**src/rtl/dcr_regbank_pkg.sv**
```systemverilog
// Shared definitions for the DCR slave register bank: register offsets,
// CTRL/IRQ bit positions (bit 0 = MSB) and the bus handshake states.
package dcr_regbank_pkg;

   localparam logic [1:0] CTRL_OFF   = 2'd0;
   localparam logic [1:0] STATUS_OFF = 2'd1;
   localparam logic [1:0] EVCNT_OFF  = 2'd2;
   localparam logic [1:0] IRQ_OFF    = 2'd3;

   localparam int unsigned CTRL_CNT_EN = 31;
   localparam int unsigned CTRL_OVF_IE = 30;
   localparam int unsigned CTRL_CMP_IE = 29;

   localparam int unsigned IRQ_OVF = 31;
   localparam int unsigned IRQ_CMP = 30;

   typedef enum logic [1:0] {
      IDLE,
      WAIT,
      ACK
   } state_t;

endpackage

```
**src/rtl/dcr_regbank_evcnt.sv**
```systemverilog
// 32-bit event counter with parallel load; reports wrap and compare hits
// for the increment taking effect on the current edge.
module dcr_regbank_evcnt (
   input  logic        clk,
   input  logic        rst,
   input  logic        load,
   input  logic [0:31] load_val,
   input  logic        en,
   input  logic [0:15] cmp_val,
   output logic [0:31] count,
   output logic        wrap,
   output logic        cmp_hit
);

   logic        inc;
   logic [0:31] count_inc;

   // A load on the same edge as an event suppresses the increment and its flags.
   always_comb begin
      inc       = en & ~load;
      count_inc = count + 32'd1;
      wrap      = inc & (count == '1);
      cmp_hit   = inc & (count_inc == {16'h0000, cmp_val});
   end

   always_ff @(posedge clk) begin
      if (rst)
         count <= '0;
      else if (load)
         count <= load_val;
      else if (inc)
         count <= count_inc;
   end

endmodule

```
**src/rtl/dcr_slave_regbank.sv**
```systemverilog
// DCR daisy-chain slave exposing CTRL, STATUS, EVCNT and IRQ registers
// in a four-word window with a configurable acknowledge latency.
module dcr_slave_regbank
   import dcr_regbank_pkg::*;
#(
   parameter logic [0:9]  C_BASEADDR    = 10'h000,
   parameter int unsigned C_ACK_LATENCY = 1,
   parameter logic [0:31] C_CTRL_RESET  = 32'h0000_0000
) (
   input  logic        DCRCLK,
   input  logic        DCRRST,
   input  logic [0:9]  DCRABUS,
   input  logic [0:31] DCRDBUSIN,
   input  logic        DCRREAD,
   input  logic        DCRWRITE,
   output logic        DCRACK,
   output logic [0:31] DCRDBUSOUT,
   input  logic        EVENTIN,
   input  logic [0:15] STATUSIN,
   output logic [0:31] CTRLOUT,
   output logic        IRQOUT
);

   localparam logic [3:0] LAT_LOAD = (C_ACK_LATENCY == 0) ? 4'd0 : 4'(C_ACK_LATENCY - 1);

   state_t      state, state_nxt;
   logic [3:0]  lat_cnt;
   logic [0:1]  off_q;
   logic        wr_q;
   logic [0:15] status_q;
   logic [0:31] ctrl;
   logic        irq_ovf, irq_cmp, irqout_q;
   logic [0:31] evcnt;
   logic        ev_wrap, ev_cmp;

   logic        req, req_ok, sample, enter_ack, wr_fire;
   logic [0:1]  off_sel;
   logic        wr_sel;
   logic        ld_ctrl, ld_evcnt, ld_irq;
   logic [0:31] rd_data;

   assign req    = DCRREAD | DCRWRITE;
   assign req_ok = (DCRREAD ^ DCRWRITE) && (DCRABUS[0:7] == C_BASEADDR[0:7]);
   assign sample = (state == IDLE) && req_ok;

   always_ff @(posedge DCRCLK) begin
      if (DCRRST)
         state <= IDLE;
      else
         state <= state_nxt;
   end

   always_comb begin
      state_nxt = state;
      case (state)
         IDLE: if (req_ok) state_nxt = (C_ACK_LATENCY == 0) ? ACK : WAIT;
         WAIT: begin
            if (!req)
               state_nxt = IDLE;
            else if (lat_cnt == '0)
               state_nxt = ACK;
         end
         ACK:  if (!req) state_nxt = IDLE;
         default: state_nxt = IDLE;
      endcase
   end

   // With zero latency the ACK entry edge is also the sample edge, so the
   // offset/direction come straight from the bus rather than the latches.
   always_comb begin
      enter_ack = (state != ACK) && (state_nxt == ACK);
      off_sel   = (state == IDLE) ? DCRABUS[8:9] : off_q;
      wr_sel    = (state == IDLE) ? DCRWRITE : wr_q;
      wr_fire   = enter_ack & wr_sel;
      ld_ctrl   = wr_fire && (off_sel == CTRL_OFF);
      ld_evcnt  = wr_fire && (off_sel == EVCNT_OFF);
      ld_irq    = wr_fire && (off_sel == IRQ_OFF);
   end

   dcr_regbank_evcnt u_evcnt (
      .clk      (DCRCLK),
      .rst      (DCRRST),
      .load     (ld_evcnt),
      .load_val (DCRDBUSIN),
      .en       (EVENTIN & ctrl[CTRL_CNT_EN]),
      .cmp_val  (ctrl[0:15]),
      .count    (evcnt),
      .wrap     (ev_wrap),
      .cmp_hit  (ev_cmp)
   );

   always_ff @(posedge DCRCLK) begin
      if (DCRRST) begin
         lat_cnt  <= '0;
         off_q    <= '0;
         wr_q     <= 1'b0;
         status_q <= '0;
         ctrl     <= C_CTRL_RESET;
         irq_ovf  <= 1'b0;
         irq_cmp  <= 1'b0;
         irqout_q <= 1'b0;
      end else begin
         if (sample) begin
            lat_cnt  <= LAT_LOAD;
            off_q    <= DCRABUS[8:9];
            wr_q     <= DCRWRITE;
            status_q <= STATUSIN;
         end else if ((state == WAIT) && (lat_cnt != '0)) begin
            lat_cnt <= lat_cnt - 4'd1;
         end
         if (ld_ctrl)
            ctrl <= DCRDBUSIN;
         // Set takes priority over a write-1-to-clear on the same edge.
         irq_ovf  <= (irq_ovf & ~(ld_irq & DCRDBUSIN[IRQ_OVF])) | ev_wrap;
         irq_cmp  <= (irq_cmp & ~(ld_irq & DCRDBUSIN[IRQ_CMP])) | ev_cmp;
         irqout_q <= (irq_ovf & ctrl[CTRL_OVF_IE]) | (irq_cmp & ctrl[CTRL_CMP_IE]);
      end
   end

   always_comb begin
      rd_data = '0;
      case (off_q)
         CTRL_OFF:   rd_data = ctrl;
         STATUS_OFF: rd_data = {status_q, 16'h0000};
         EVCNT_OFF:  rd_data = evcnt;
         IRQ_OFF: begin
            rd_data[IRQ_OVF] = irq_ovf;
            rd_data[IRQ_CMP] = irq_cmp;
         end
         default: rd_data = '0;
      endcase
   end

   assign DCRACK     = (state == ACK);
   assign DCRDBUSOUT = (state == ACK) ? rd_data : DCRDBUSIN;
   assign CTRLOUT    = ctrl;
   assign IRQOUT     = irqout_q;

endmodule

```
**config.mk**
```make
export PLATFORM = ihp-sg13g2
export DESIGN_NAME = dcr_slave_regbank
export DESIGN_NICKNAME = d
export VERILOG_FILES = /design/src/rtl/dcr_regbank_pkg.sv /design/src/rtl/dcr_regbank_evcnt.sv /design/src/rtl/dcr_slave_regbank.sv
export SDC_FILE = /design/constraint.sdc
export NUM_CORES = 1
export LEC_CHECK = 0
export BUFFER_PORTS_ARGS = -buffer_cell sg13g2_buf_2
export CAP_MARGIN = 20
export CORE_MARGIN = 25
export CORE_UTILIZATION = 53
export DETAILED_ROUTE_END_ITERATION = 8
export PLACE_DENSITY_LB_ADDON = 0.3
export RECOVER_POWER = 50
export SETUP_SLACK_MARGIN = 0.4
export SLEW_MARGIN = 20
export SYNTH_ARGS = -nofsm -noshare
export SYNTH_HDL_FRONTEND = slang
export SYNTH_SLANG_ARGS = --single-unit
export TNS_END_PERCENT = 50
```
**constraint.sdc**
```tcl
create_clock -name DCRCLK -period 3.5 [get_ports DCRCLK]
set_clock_uncertainty 0.1 [all_clocks]
set_input_delay 0.35 -clock DCRCLK [delete_from_list [all_inputs] [get_ports DCRCLK]]
set_output_delay 0.35 -clock DCRCLK [all_outputs]
set_load 0.05 [all_outputs]
```
# After elaboration in Yosys (flattened, before gate mapping)
# Index checks and enable logic that the tools add are counted.
op_classes:
  addsub: 2
  n_eq_ne: 11
  mux: 12
  n_bitwise: 19
  n_reduce_logical: 15
ops:
  columns: ["cell", "count"]
  rows:
  - ["$mux W32", 3]
  - ["$pmux W30 S3", 1]
  - ["$add A32 B1 Y32 const B", 1]
  - ["$eq A32 B16 Y1", 1]
  - ["$eq A32 B32 Y1 const B", 1]
  - ["$eq A2 B2 Y1 const B", 6]
  - ["$and A1 B1 Y1", 11]
  - ["$mux W2", 5]
  - ["$logic_not A8 Y1", 1]
  - ["$pmux W2 S4", 1]
  - ["$logic_and A1 B1 Y1", 7]
  - ["$logic_not A2 Y1", 3]
  - ["$pmux W2 S3", 1]
  - ["$eq A2 B1 Y1 const B", 2]
  - ["$logic_not A4 Y1", 1]
  - ["$or A1 B1 Y1", 4]
  - ["$reduce_bool A4 Y1", 1]
  - ["$sub A4 B1 Y4 const B", 1]
  - ["$not A1 Y1", 3]
  - ["$ne A2 B2 Y1 const B", 1]
  - ["$reduce_bool A2 Y1", 1]
  - ["$reduce_or A2 Y1", 1]
  - ["$mux W1", 1]
  - ["$xor A1 B1 Y1", 1]
totals:
  regBits: 92
  inputBits: 63
  elab_cells: 69

# Logic depth before layout (Yosys ltp)
# Gate-level depths: netlist of the first run.
depth:
  depth_word: 12
  ltp_mapped: 11
  depth_no_buf: 7

# Cells and area by module
# A second synthesis of the first run with hierarchy kept.
unflattened:
  cells_unflattened: 752
  hier_area_um2: 11252.2
by_module_without_submodules:
  columns: ["mod", "instances", "cells_each", "area_per_inst_um2", "seq_area_each_um2"]
  rows:
  - ["dcr_slave_regbank", 1, 430, 6794.2, 2939.3]
  - ["dcr_regbank_evcnt", 1, 322, 4457.9, 1567.6]

# Worst setup path before layout of the first run
# Ideal clock, no wire load.
synth_timing:
  kind: "reg2out"
  from: "register state[0]"
  to: "output port DCRDBUSOUT[17] (netlist bit)"
  t_arrival_ns: 1.316
  required_time_ns: 3.050
  setup_slack_ns: 1.734
  path_stages_with_launch: 7
  path_buffers: 2
  path_cell_list: "dfrbpq_1 > nand2b_1 > buf_1 > inv_1 > nand2b_1 > buf_1 > o21ai_1"
synth_between:
  elab_chain_cells: 2
synth_lines:
  columns: ["element", "line_no", "source"]
  rows:
  - ["start: declaration", "dcr_slave_regbank.sv:26", "state_t state, state_nxt;"]
  - ["start signal: assignment", "dcr_slave_regbank.sv:50", "state <= state_nxt;"]
  - ["$eq A2 B2 Y1", null, null]
  - ["net DCRACK", "dcr_slave_regbank.sv:16", "output logic DCRACK,"]
  - ["$mux W32", "dcr_slave_regbank.sv:135", "assign DCRDBUSOUT = (state == ACK) ? rd_data : DCRDBUSIN;"]
  - ["end: declaration", "dcr_slave_regbank.sv:17", "output logic [0:31] DCRDBUSOUT,"]
# The timed path passes the listed nets, and every way through them passes these cells.

# Final worst setup path of the first run
layout_timing:
  from: "register state[0]"
  to: "output port DCRDBUSOUT[19] (netlist bit)"
layout_between:
  elab_chain_cells: 2
layout_lines:
  columns: ["element", "line_no"]
  rows:
  - ["$eq A2 B2 Y1", "dcr_slave_regbank.sv:135"]
  - ["$mux W32", "dcr_slave_regbank.sv:135"]
# Every way passes these cells.

==> results_tabular.tex, run 1 <==
\begin{tabular}{lr}
\hline
Metric & Value \\
\hline
\multicolumn{2}{l}{\textbf{Setup path}} \\
Critical register-to-register path endpoint & CTRLOUT[15] \\
Required time of the critical path & 3.05 ns \\
Startpoint Class & flop \\
Critical-path cell with the highest stage delay & sg13g2\_dfrbpq\_1 \\
Reg2reg setup slack & 1.52 ns \\
Worst stage delay on the critical path & 0.21 ns \\
Startpoint-to-endpoint class of the critical path & reg -> out \\
Most numerous cell on the critical path & sg13g2\_buf\_1 \\
R2r worst-path depth & 7 \\
Reg2Reg Launch Point & lat\_cnt[1] \\
Critical Path End Type & primary output \\
End point of the critical path & DCRDBUSOUT[19] \\
Critical path, cell by cell & nand2b\_1 -> buf\_1 -> buf\_1 -> buf\_1 -> buf\_1 -> buf\_1 -> nand2\_1 -> o21ai\_1 -> buf\_2 \\
Data arrival time of the critical path & 1.78 ns \\
CP Launch Point & state[0] \\
Maximum net fanout on the critical path & 8 \\
\multicolumn{2}{l}{\textbf{Floorplan}} \\
Placeable core area & 19,900 um\^{}2 \\
Die height & 193 um \\
Effective utilization at floorplan & 54.4\% \\
Inserted tap cell count & 0 \\
Number of placement rows & 37 \\
I/O pin total & 129 \\
Die Outline Area & 37,300 um\^{}2 \\
Die width & 193 um \\
\multicolumn{2}{l}{\textbf{GRT}} \\
GRT overflow & 0 \\
Initial antenna violation count & 0 \\
Overall routing resource usage & 9.54\% \\
Maximum number of pins on one net before global-route repair & 17 \\
Vias in the first global route & 5,774 \\
Global-route wire length before repair & 39,900 um \\
\multicolumn{2}{l}{\textbf{Layout}} \\
Filler cells & 1,071 \\
Nets@finish & 1,068 \\
Most frequent standard cell in the layout excluding fill and tap cells & sg13g2\_nand2\_1 \\
Share of cells above drive strength 1 & 11.2\% \\
Antenna diode count & 0 \\
Most frequent cells in the layout & sg13g2\_nand2\_1 (158), sg13g2\_buf\_1 (99), sg13g2\_dfrbpq\_1 (92), sg13g2\_tiehi (92), sg13g2\_buf\_2 (91) \\
Sequential cell area & 4510 um\^{}2 \\
Post-route standard cell area excluding fillers & 13,200 um\^{}2 \\
Post-Layout Cell Count & 1,007 \\
Final standard cell utilization of the core & 66.4\% \\
Area taken by multi-input logic gates & 5660 um\^{}2 \\
Area growth from synthesis to layout & 21.9\% \\
\multicolumn{2}{l}{\textbf{Route}} \\
Antenna Nets Post-Route & 0 \\
Detailed Route WL & 26,600 um \\
Number of search-and-repair iterations in the first detailed-routing pass & 4 \\
Detail-routed via count per cell & 5.88 \\
DRC Markers & 0 \\
Overall via count from detail\_route & 5,917 \\
First-iteration detailed-routing DRC count & 352 \\
Wire length per cell after detailed routing & 26.4 um \\
\multicolumn{2}{l}{\textbf{CTS}} \\
Clock latency at the later pin of the worst-skew pair & 0.30 ns \\
CTS tree & done \\
Number of hold buffers added after CTS & 0 \\
Post\_cts resized & 0 \\
Setup Fix Bufs, Post-CTS & 0 \\
Clock slew at reported path FFs & 0.03 ns \\
Max clock buf depth & 2 \\
Number of CTS-inserted buffers & 17 \\
CTS Root Cell & sg13g2\_buf\_8 \\
H-tree Lvls & 4 \\
Total number of clock tree sinks & 92 \\
\multicolumn{2}{l}{\textbf{Flow run}} \\
Max Cap Violations & 0 \\
\multicolumn{2}{l}{\textbf{STA}} \\
Total Neg Setup Slack & 0 ns \\
Post-route worst hold slack & 0.127 ns \\
Worst Setup Slack, final & 1.27 ns \\
Count of final setup violators & 0 \\
Worst slew pin tran & 0.456 ns \\
Post-layout minimum cycle time & 2.23 ns \\
Highest achievable clock rate & 448 MHz \\
Setup repair after global routing missed its margin & no \\
Period utilization & 63.8\% \\
Pins over their fanout limit & 1 \\
Number of hold violations in the final report & 0 \\
Count of final max-slew check failures & 0 \\
Relative max-transition margin & 81.8\% \\
\multicolumn{2}{l}{\textbf{Power}} \\
Cell-internal power & 2.14 mW \\
P\_sw & 0.414 mW \\
Switching part of the total power & 16.2\% \\
Sequential cell fraction of total power & 55.6\% \\
Standby leakage power & 476 nW \\
Clock network power share & 39.9\% \\
VDD IR max & 6.33 mV \\
Comb power frac & 4.5\% \\
Pwr Total & 2.56 mW \\
PwrDens & 193 nW/um\^{}2 \\
\multicolumn{2}{l}{\textbf{Synth}} \\
Flip-flop and latch count after synthesis & 92 \\
Count of yosys warnings during synthesis & 1 \\
Number of distinct standard cells referenced by the synthesized netlist & 33 \\
Synth Instances & 773 \\
Total standard cell area after synthesis & 10,900 um\^{}2 \\
Seq/Total Area, Yosys & 41.5\% \\
Average cell area after synthesis & 14.0 um\^{}2 \\
\multicolumn{2}{l}{\textbf{Placed design}} \\
Dpl hpwl & 21,500 um \\
I/O Buffers & 128 \\
DP Area & 12,500 um\^{}2 \\
Cell Count Post-Placement & 986 \\
Weighted congestion at the end of routability-driven global placement & 0.553 \\
Worst slack, placed & 1.57 ns \\
\multicolumn{2}{l}{\textbf{Hold path}} \\
Hold/Removal Path Class & in -> reg \\
\multicolumn{2}{l}{\textbf{Run status}} \\
Violated checks & fanout limit \\
Run status & finished, violations left \\
\hline
\end{tabular}
layer usage:
metal | track usage, % | wire length [um]
Metal5 | 0 | 0
Metal4 | 0 | 884
Metal3 | 15.2 | 12000
Metal2 | 23.8 | 13700
cell families (layout without fill, tap and decap cells):
logic type	Yosys count	after routing	share of synthesized area (%)
compound gates	159	159	13.8
xor+xnor	48	48	6.42
buf+inv	84	227	6.20
flops	92	92	41.5
mux	20	20	3.34
other cells	1	92	0.0669
simple gates	369	369	28.6
cells in the mapped netlist (all sizes together):
master / n / area share (%)
and4: 4 / 0.53
dfrbpq: 92 / 42
nand4: 19 / 1.9
nor3: 36 / 3.1
tiehi: 1 / 0.067
or2: 2 / 0.17
xnor2: 28 / 3.7
buf: 68 / 5.4
nor2b: 8 / 0.70
nand2b: 6 / 0.50
a21oi: 85 / 7.1
or4: 4 / 0.53
nor4: 11 / 1.4
o21ai: 48 / 4.0
nand3: 11 / 0.92
inv: 16 / 0.80
xor2: 20 / 2.7
a221oi: 2 / 0.27
or3: 3 / 0.35
a22oi: 21 / 2.1
nand2: 158 / 11
nor2: 78 / 5.2
nand3b: 2 / 0.23
and3: 5 / 0.59
mux2: 20 / 3.3
a21o: 3 / 0.35
and2: 22 / 1.8
power by group through the flow:
stage	Sequential, mW	Clock [mW]	Combinational [mW]
floorplan	1.44	0	0.0606
global placement	1.44	0	0.114
detailed placement	1.44	0	0.114
CTS	1.42	1.03	0.115
global route	1.42	1.07	0.125
finish	1.42	1.02	0.116
area by class of cell:
| class | instances | share of cell area, % |
|---|---|---|
| clock buffer | 17 | 5.66 |
| clock inverter | 4 | 0.165 |
| timing repair buffer | 190 | 11.7 |
| tie | 92 | 5.05 |
| inverter | 16 | 0.658 |
| sequential | 92 | 34.1 |
| multi-input combinational | 596 | 42.7 |
worst max-delay path: cells and delay by family, from the launching register on:
kind / cells / cell delay [ns]
buffers and inverters: 6 / 1.05
AO/OA/AOI/OAI: 1 / 0.06
AND/OR/NAND/NOR: 2 / 0.16
flip-flops: 1 / 0.21
flip-flops by register name, summed over array words and instances, names as in the netlist:
register       flops
u_evcnt.count     32
irq_ovf            1
off_q              2
CTRLOUT           32
irq_cmp            1
IRQOUT             1
state              2
status_q          16
wr_q               1
lat_cnt            4
worst min-delay path by stage:
stage	start	end	slack [ns]	cells after the start
finish	STATUSIN[9]	status_q[9]	0.13	3
global route	STATUSIN[9]	status_q[9]	0.11	3
CTS	STATUSIN[15]	status_q[15]	0.11	3
detailed placement	lat_cnt[3]	lat_cnt[3]	0.20	2
global placement	lat_cnt[3]	lat_cnt[3]	0.19	2
floorplan	lat_cnt[3]	lat_cnt[3]	0.18	2
Note: power is estimated with default switching activity, not from simulation.
==> inputs of run 2 (changes only) <==
==> constraint.sdc (replaced) <==
create_clock -name DCRCLK -period 2.2 [get_ports DCRCLK]
set_clock_uncertainty 0.1 [all_clocks]
set_input_delay 0.22 -clock DCRCLK [delete_from_list [all_inputs] [get_ports DCRCLK]]
set_output_delay 0.22 -clock DCRCLK [all_outputs]
set_load 0.05 [all_outputs]
==> run 2 against run 1 <==
The flow still finishes with violations (fanout limit). Cell count increased by 4.9%. Clock-buffer cell count unchanged. Final area increased by 5.4%. Largest cell class unchanged. Hold slack got worse by 0.11 ns. Combinational power increased by 88%. Via count increased by 3.6%. Critical endpoint is now irq_cmp.
==> results_tabular.tex, run 2 (synthesis results as in run 1) <==
\begin{tabular}{lr}
\hline
Metric & Value \\
\hline
\multicolumn{2}{l}{\textbf{Run status}} \\
Run status & finished, violations left \\
Violated checks & fanout limit \\
\multicolumn{2}{l}{\textbf{Route}} \\
Number of search-and-repair iterations in the first detailed-routing pass & 5 (+1) \\
Detail-routed via count per cell & 5.80 (-1.2\%) \\
Detailed Route WL & 27,500 um (+3.2\%) \\
First-iteration detailed-routing DRC count & 367 (+4.3\%) \\
Antenna Nets Post-Route & 0 (unchanged) \\
DRC Markers & 0 (unchanged) \\
Wire length per cell after detailed routing & 26.0 um (-1.6\%) \\
Overall via count from detail\_route & 6,130 (+3.6\%) \\
\multicolumn{2}{l}{\textbf{Setup path}} \\
Maximum net fanout on the critical path & 8 (unchanged) \\
Startpoint-to-endpoint class of the critical path & reg -> reg \\
Reg2Reg Launch Point & u\_evcnt.count[30] \\
Critical register-to-register path endpoint & irq\_cmp \\
Critical-path cell with the highest stage delay & sg13g2\_nand4\_1 \\
R2r worst-path depth & 8 (+1) \\
Required time of the critical path & 2.27 ns (-0.78 ns) \\
Reg2reg setup slack & 0.48 ns (-1.04 ns) \\
Critical path, cell by cell & buf\_1 -> and3\_1 -> nand4\_1 -> nor4\_1 -> a221oi\_1 -> nor4\_2 -> nand4\_1 -> o21ai\_1 \\
Worst stage delay on the critical path & 0.23 ns (+0.02 ns) \\
Critical Path End Type & flop \\
Data arrival time of the critical path & 1.78 ns (about the same) \\
Startpoint Class & flop \\
Most numerous cell on the critical path & sg13g2\_nand4\_1 \\
\multicolumn{2}{l}{\textbf{Floorplan}} \\
Number of placement rows & 37 (unchanged) \\
Effective utilization at floorplan & 54.4\% (unchanged) \\
Die width & 193 um (unchanged) \\
I/O pin total & 129 (unchanged) \\
Inserted tap cell count & 0 (unchanged) \\
Placeable core area & 19,900 um\^{}2 (unchanged) \\
Die Outline Area & 37,300 um\^{}2 (unchanged) \\
Die height & 193 um (unchanged) \\
\multicolumn{2}{l}{\textbf{Placed design}} \\
Weighted congestion at the end of routability-driven global placement & 0.558 (+0.80\%) \\
Cell Count Post-Placement & 992 (+0.61\%) \\
I/O Buffers & 128 (unchanged) \\
Dpl hpwl & 21,700 um (+0.82\%) \\
Worst slack, placed & 0.308 ns (-1.26 ns) \\
\multicolumn{2}{l}{\textbf{STA}} \\
Worst Setup Slack, final & 0.482 ns (-0.784 ns) \\
Pins over their fanout limit & 1 (unchanged) \\
Post-layout minimum cycle time & 1.72 ns \\
Highest achievable clock rate & 582 MHz \\
Setup repair after global routing missed its margin & yes \\
Count of final setup violators & 0 (unchanged) \\
Count of final max-slew check failures & 0 (unchanged) \\
Total Neg Setup Slack & 0 ns (unchanged) \\
Worst slew pin tran & 0.297 ns (-0.159 ns) \\
Number of hold violations in the final report & 0 (unchanged) \\
Relative max-transition margin & 88.1\% (+6.3 points) \\
Period utilization & 78.1\% \\
\multicolumn{2}{l}{\textbf{CTS}} \\
Number of CTS-inserted buffers & 17 (unchanged) \\
Total number of clock tree sinks & 92 (unchanged) \\
Clock latency at the later pin of the worst-skew pair & 0.30 ns (about the same) \\
CTS tree & done \\
CTS Root Cell & sg13g2\_buf\_8 \\
H-tree Lvls & 4 (unchanged) \\
Max clock buf depth & 2 (unchanged) \\
Clock slew at reported path FFs & 0.03 ns (about the same) \\
\multicolumn{2}{l}{\textbf{Power}} \\
P\_sw & 0.662 mW (+60\%) \\
Switching part of the total power & 16.1\% (-0.040 points) \\
Sequential cell fraction of total power & 55.2\% (-0.4 points) \\
Standby leakage power & 441 nW (-7.3\%) \\
VDD IR max & 17.7 mV (+180\%) \\
PwrDens & 294 nW/um\^{}2 (+52\%) \\
Cell-internal power & 3.44 mW (+60\%) \\
Clock network power share & 39.5\% (-0.4 points) \\
Comb power frac & 5.3\% (+0.8 points) \\
\multicolumn{2}{l}{\textbf{Layout}} \\
Nets@finish & 1,117 (+4.6\%) \\
Most frequent standard cell in the layout excluding fill and tap cells & sg13g2\_nand2\_1 \\
Most frequent cells in the layout & sg13g2\_nand2\_1 (158), sg13g2\_buf\_2 (108), sg13g2\_buf\_1 (98) \\
Final standard cell utilization of the core & 70.0\% (+3.6 points) \\
Area growth from synthesis to layout & 28.6\% \\
Post-Layout Cell Count & 1,056 (+4.9\%) \\
Antenna diode count & 0 (unchanged) \\
Share of cells above drive strength 1 & 13.5\% (+2.3 points) \\
\multicolumn{2}{l}{\textbf{GRT}} \\
Overall routing resource usage & 9.91\% (+0.37 points) \\
Global-route wire length before repair & 41,300 um (+3.5\%) \\
Maximum number of pins on one net before global-route repair & 17 (unchanged) \\
GRT overflow & 0 (unchanged) \\
Vias in the first global route & 6,023 (+4.3\%) \\
Initial antenna violation count & 0 (unchanged) \\
\multicolumn{2}{l}{\textbf{Hold path}} \\
Worst-case hold path end point & CTRLOUT[14] \\
Hold/Removal Path Class & in -> reg \\
WHS Path Cells & 3 (unchanged) \\
Worst Hold Launch & DCRDBUSIN[14] \\
\multicolumn{2}{l}{\textbf{Flow run}} \\
Max Cap Violations & 0 (unchanged) \\
\hline
\end{tabular}
==> run 2: worst max-delay path, delay by kind of cell (launching register included) <==
kind                   cells  cell delay (ns)
buffers and inverters      1             0.18
flip-flops                 1             0.18
AND/OR/NAND/NOR            5             0.94
AO/OA/AOI/OAI              2             0.19
==> run 2: worst max-delay path by stage <==
stage | startpoint | cells after the start | slack (ns) | to
floorplan | state[0] | 6 | 0.56 | DCRDBUSOUT[17]
global placement | u_evcnt.count[19] | 7 | 0.38 | irq_ovf
detailed placement | u_evcnt.count[19] | 7 | 0.31 | irq_ovf
CTS | off_q[0] | 7 | 0.38 | DCRDBUSOUT[7]
global route | lat_cnt[1] | 7 | 0.33 | CTRLOUT[21]
finish | u_evcnt.count[30] | 8 | 0.48 | irq_cmp
==> run 2: final cells by class <==
type,count,area (um^2)
Clock inverter,4,21.8
Tie cell,92,668
Timing Repair Buffer,239,2220
Fill cell,1027,5990
Clock buffer,17,749
Multi-Input combinational cell,596,5690
Inverter,16,88.9
Sequential cell,92,4510
==> run 2: power groups by stage <==
stage	sequential, mW	combinational [mW]	clock (mW)
2_1_floorplan	2.29	0.0963	0
3_3_place_gp	2.29	0.181	0
3_5_place_dp	2.29	0.182	0
4_1_cts	2.26	0.212	1.64
5_1_grt	2.26	0.236	1.71
6_report	2.26	0.218	1.62
==> run 2: repair_timing <==
action	4_1_cts	5_1_grt
gates cloned	0	0
setup buffers	3	11
pin swaps	2	10
hold buffers	27	2
gates resized for setup	6	21
setup endpoints to repair	28	29
endpoints found under the hold margin	28	2
==> run 2: through the flow <==
stage / cell area (um^2) / power (mW) / hold slack, ns
final: 14000 / 4.10 / 0.0152
after floorplan: 11500 / 2.38 / 0.175
after global routing: 14000 / 4.21 / 0.000497
after detailed placement: 12600 / 2.47 / 0.192
after global placement: 12600 / 2.47 / 0.189
after CTS: 13900 / 4.12 / 0.000616
==> run 2: layer usage <==
layer   wire length, um  up-vias  track usage (%)
Metal3            12100      211             15.7
Metal2            14300     2760             24.4
Metal4             1050        4            0.580
Metal5               32        -                0
Metal1                -     3155                -
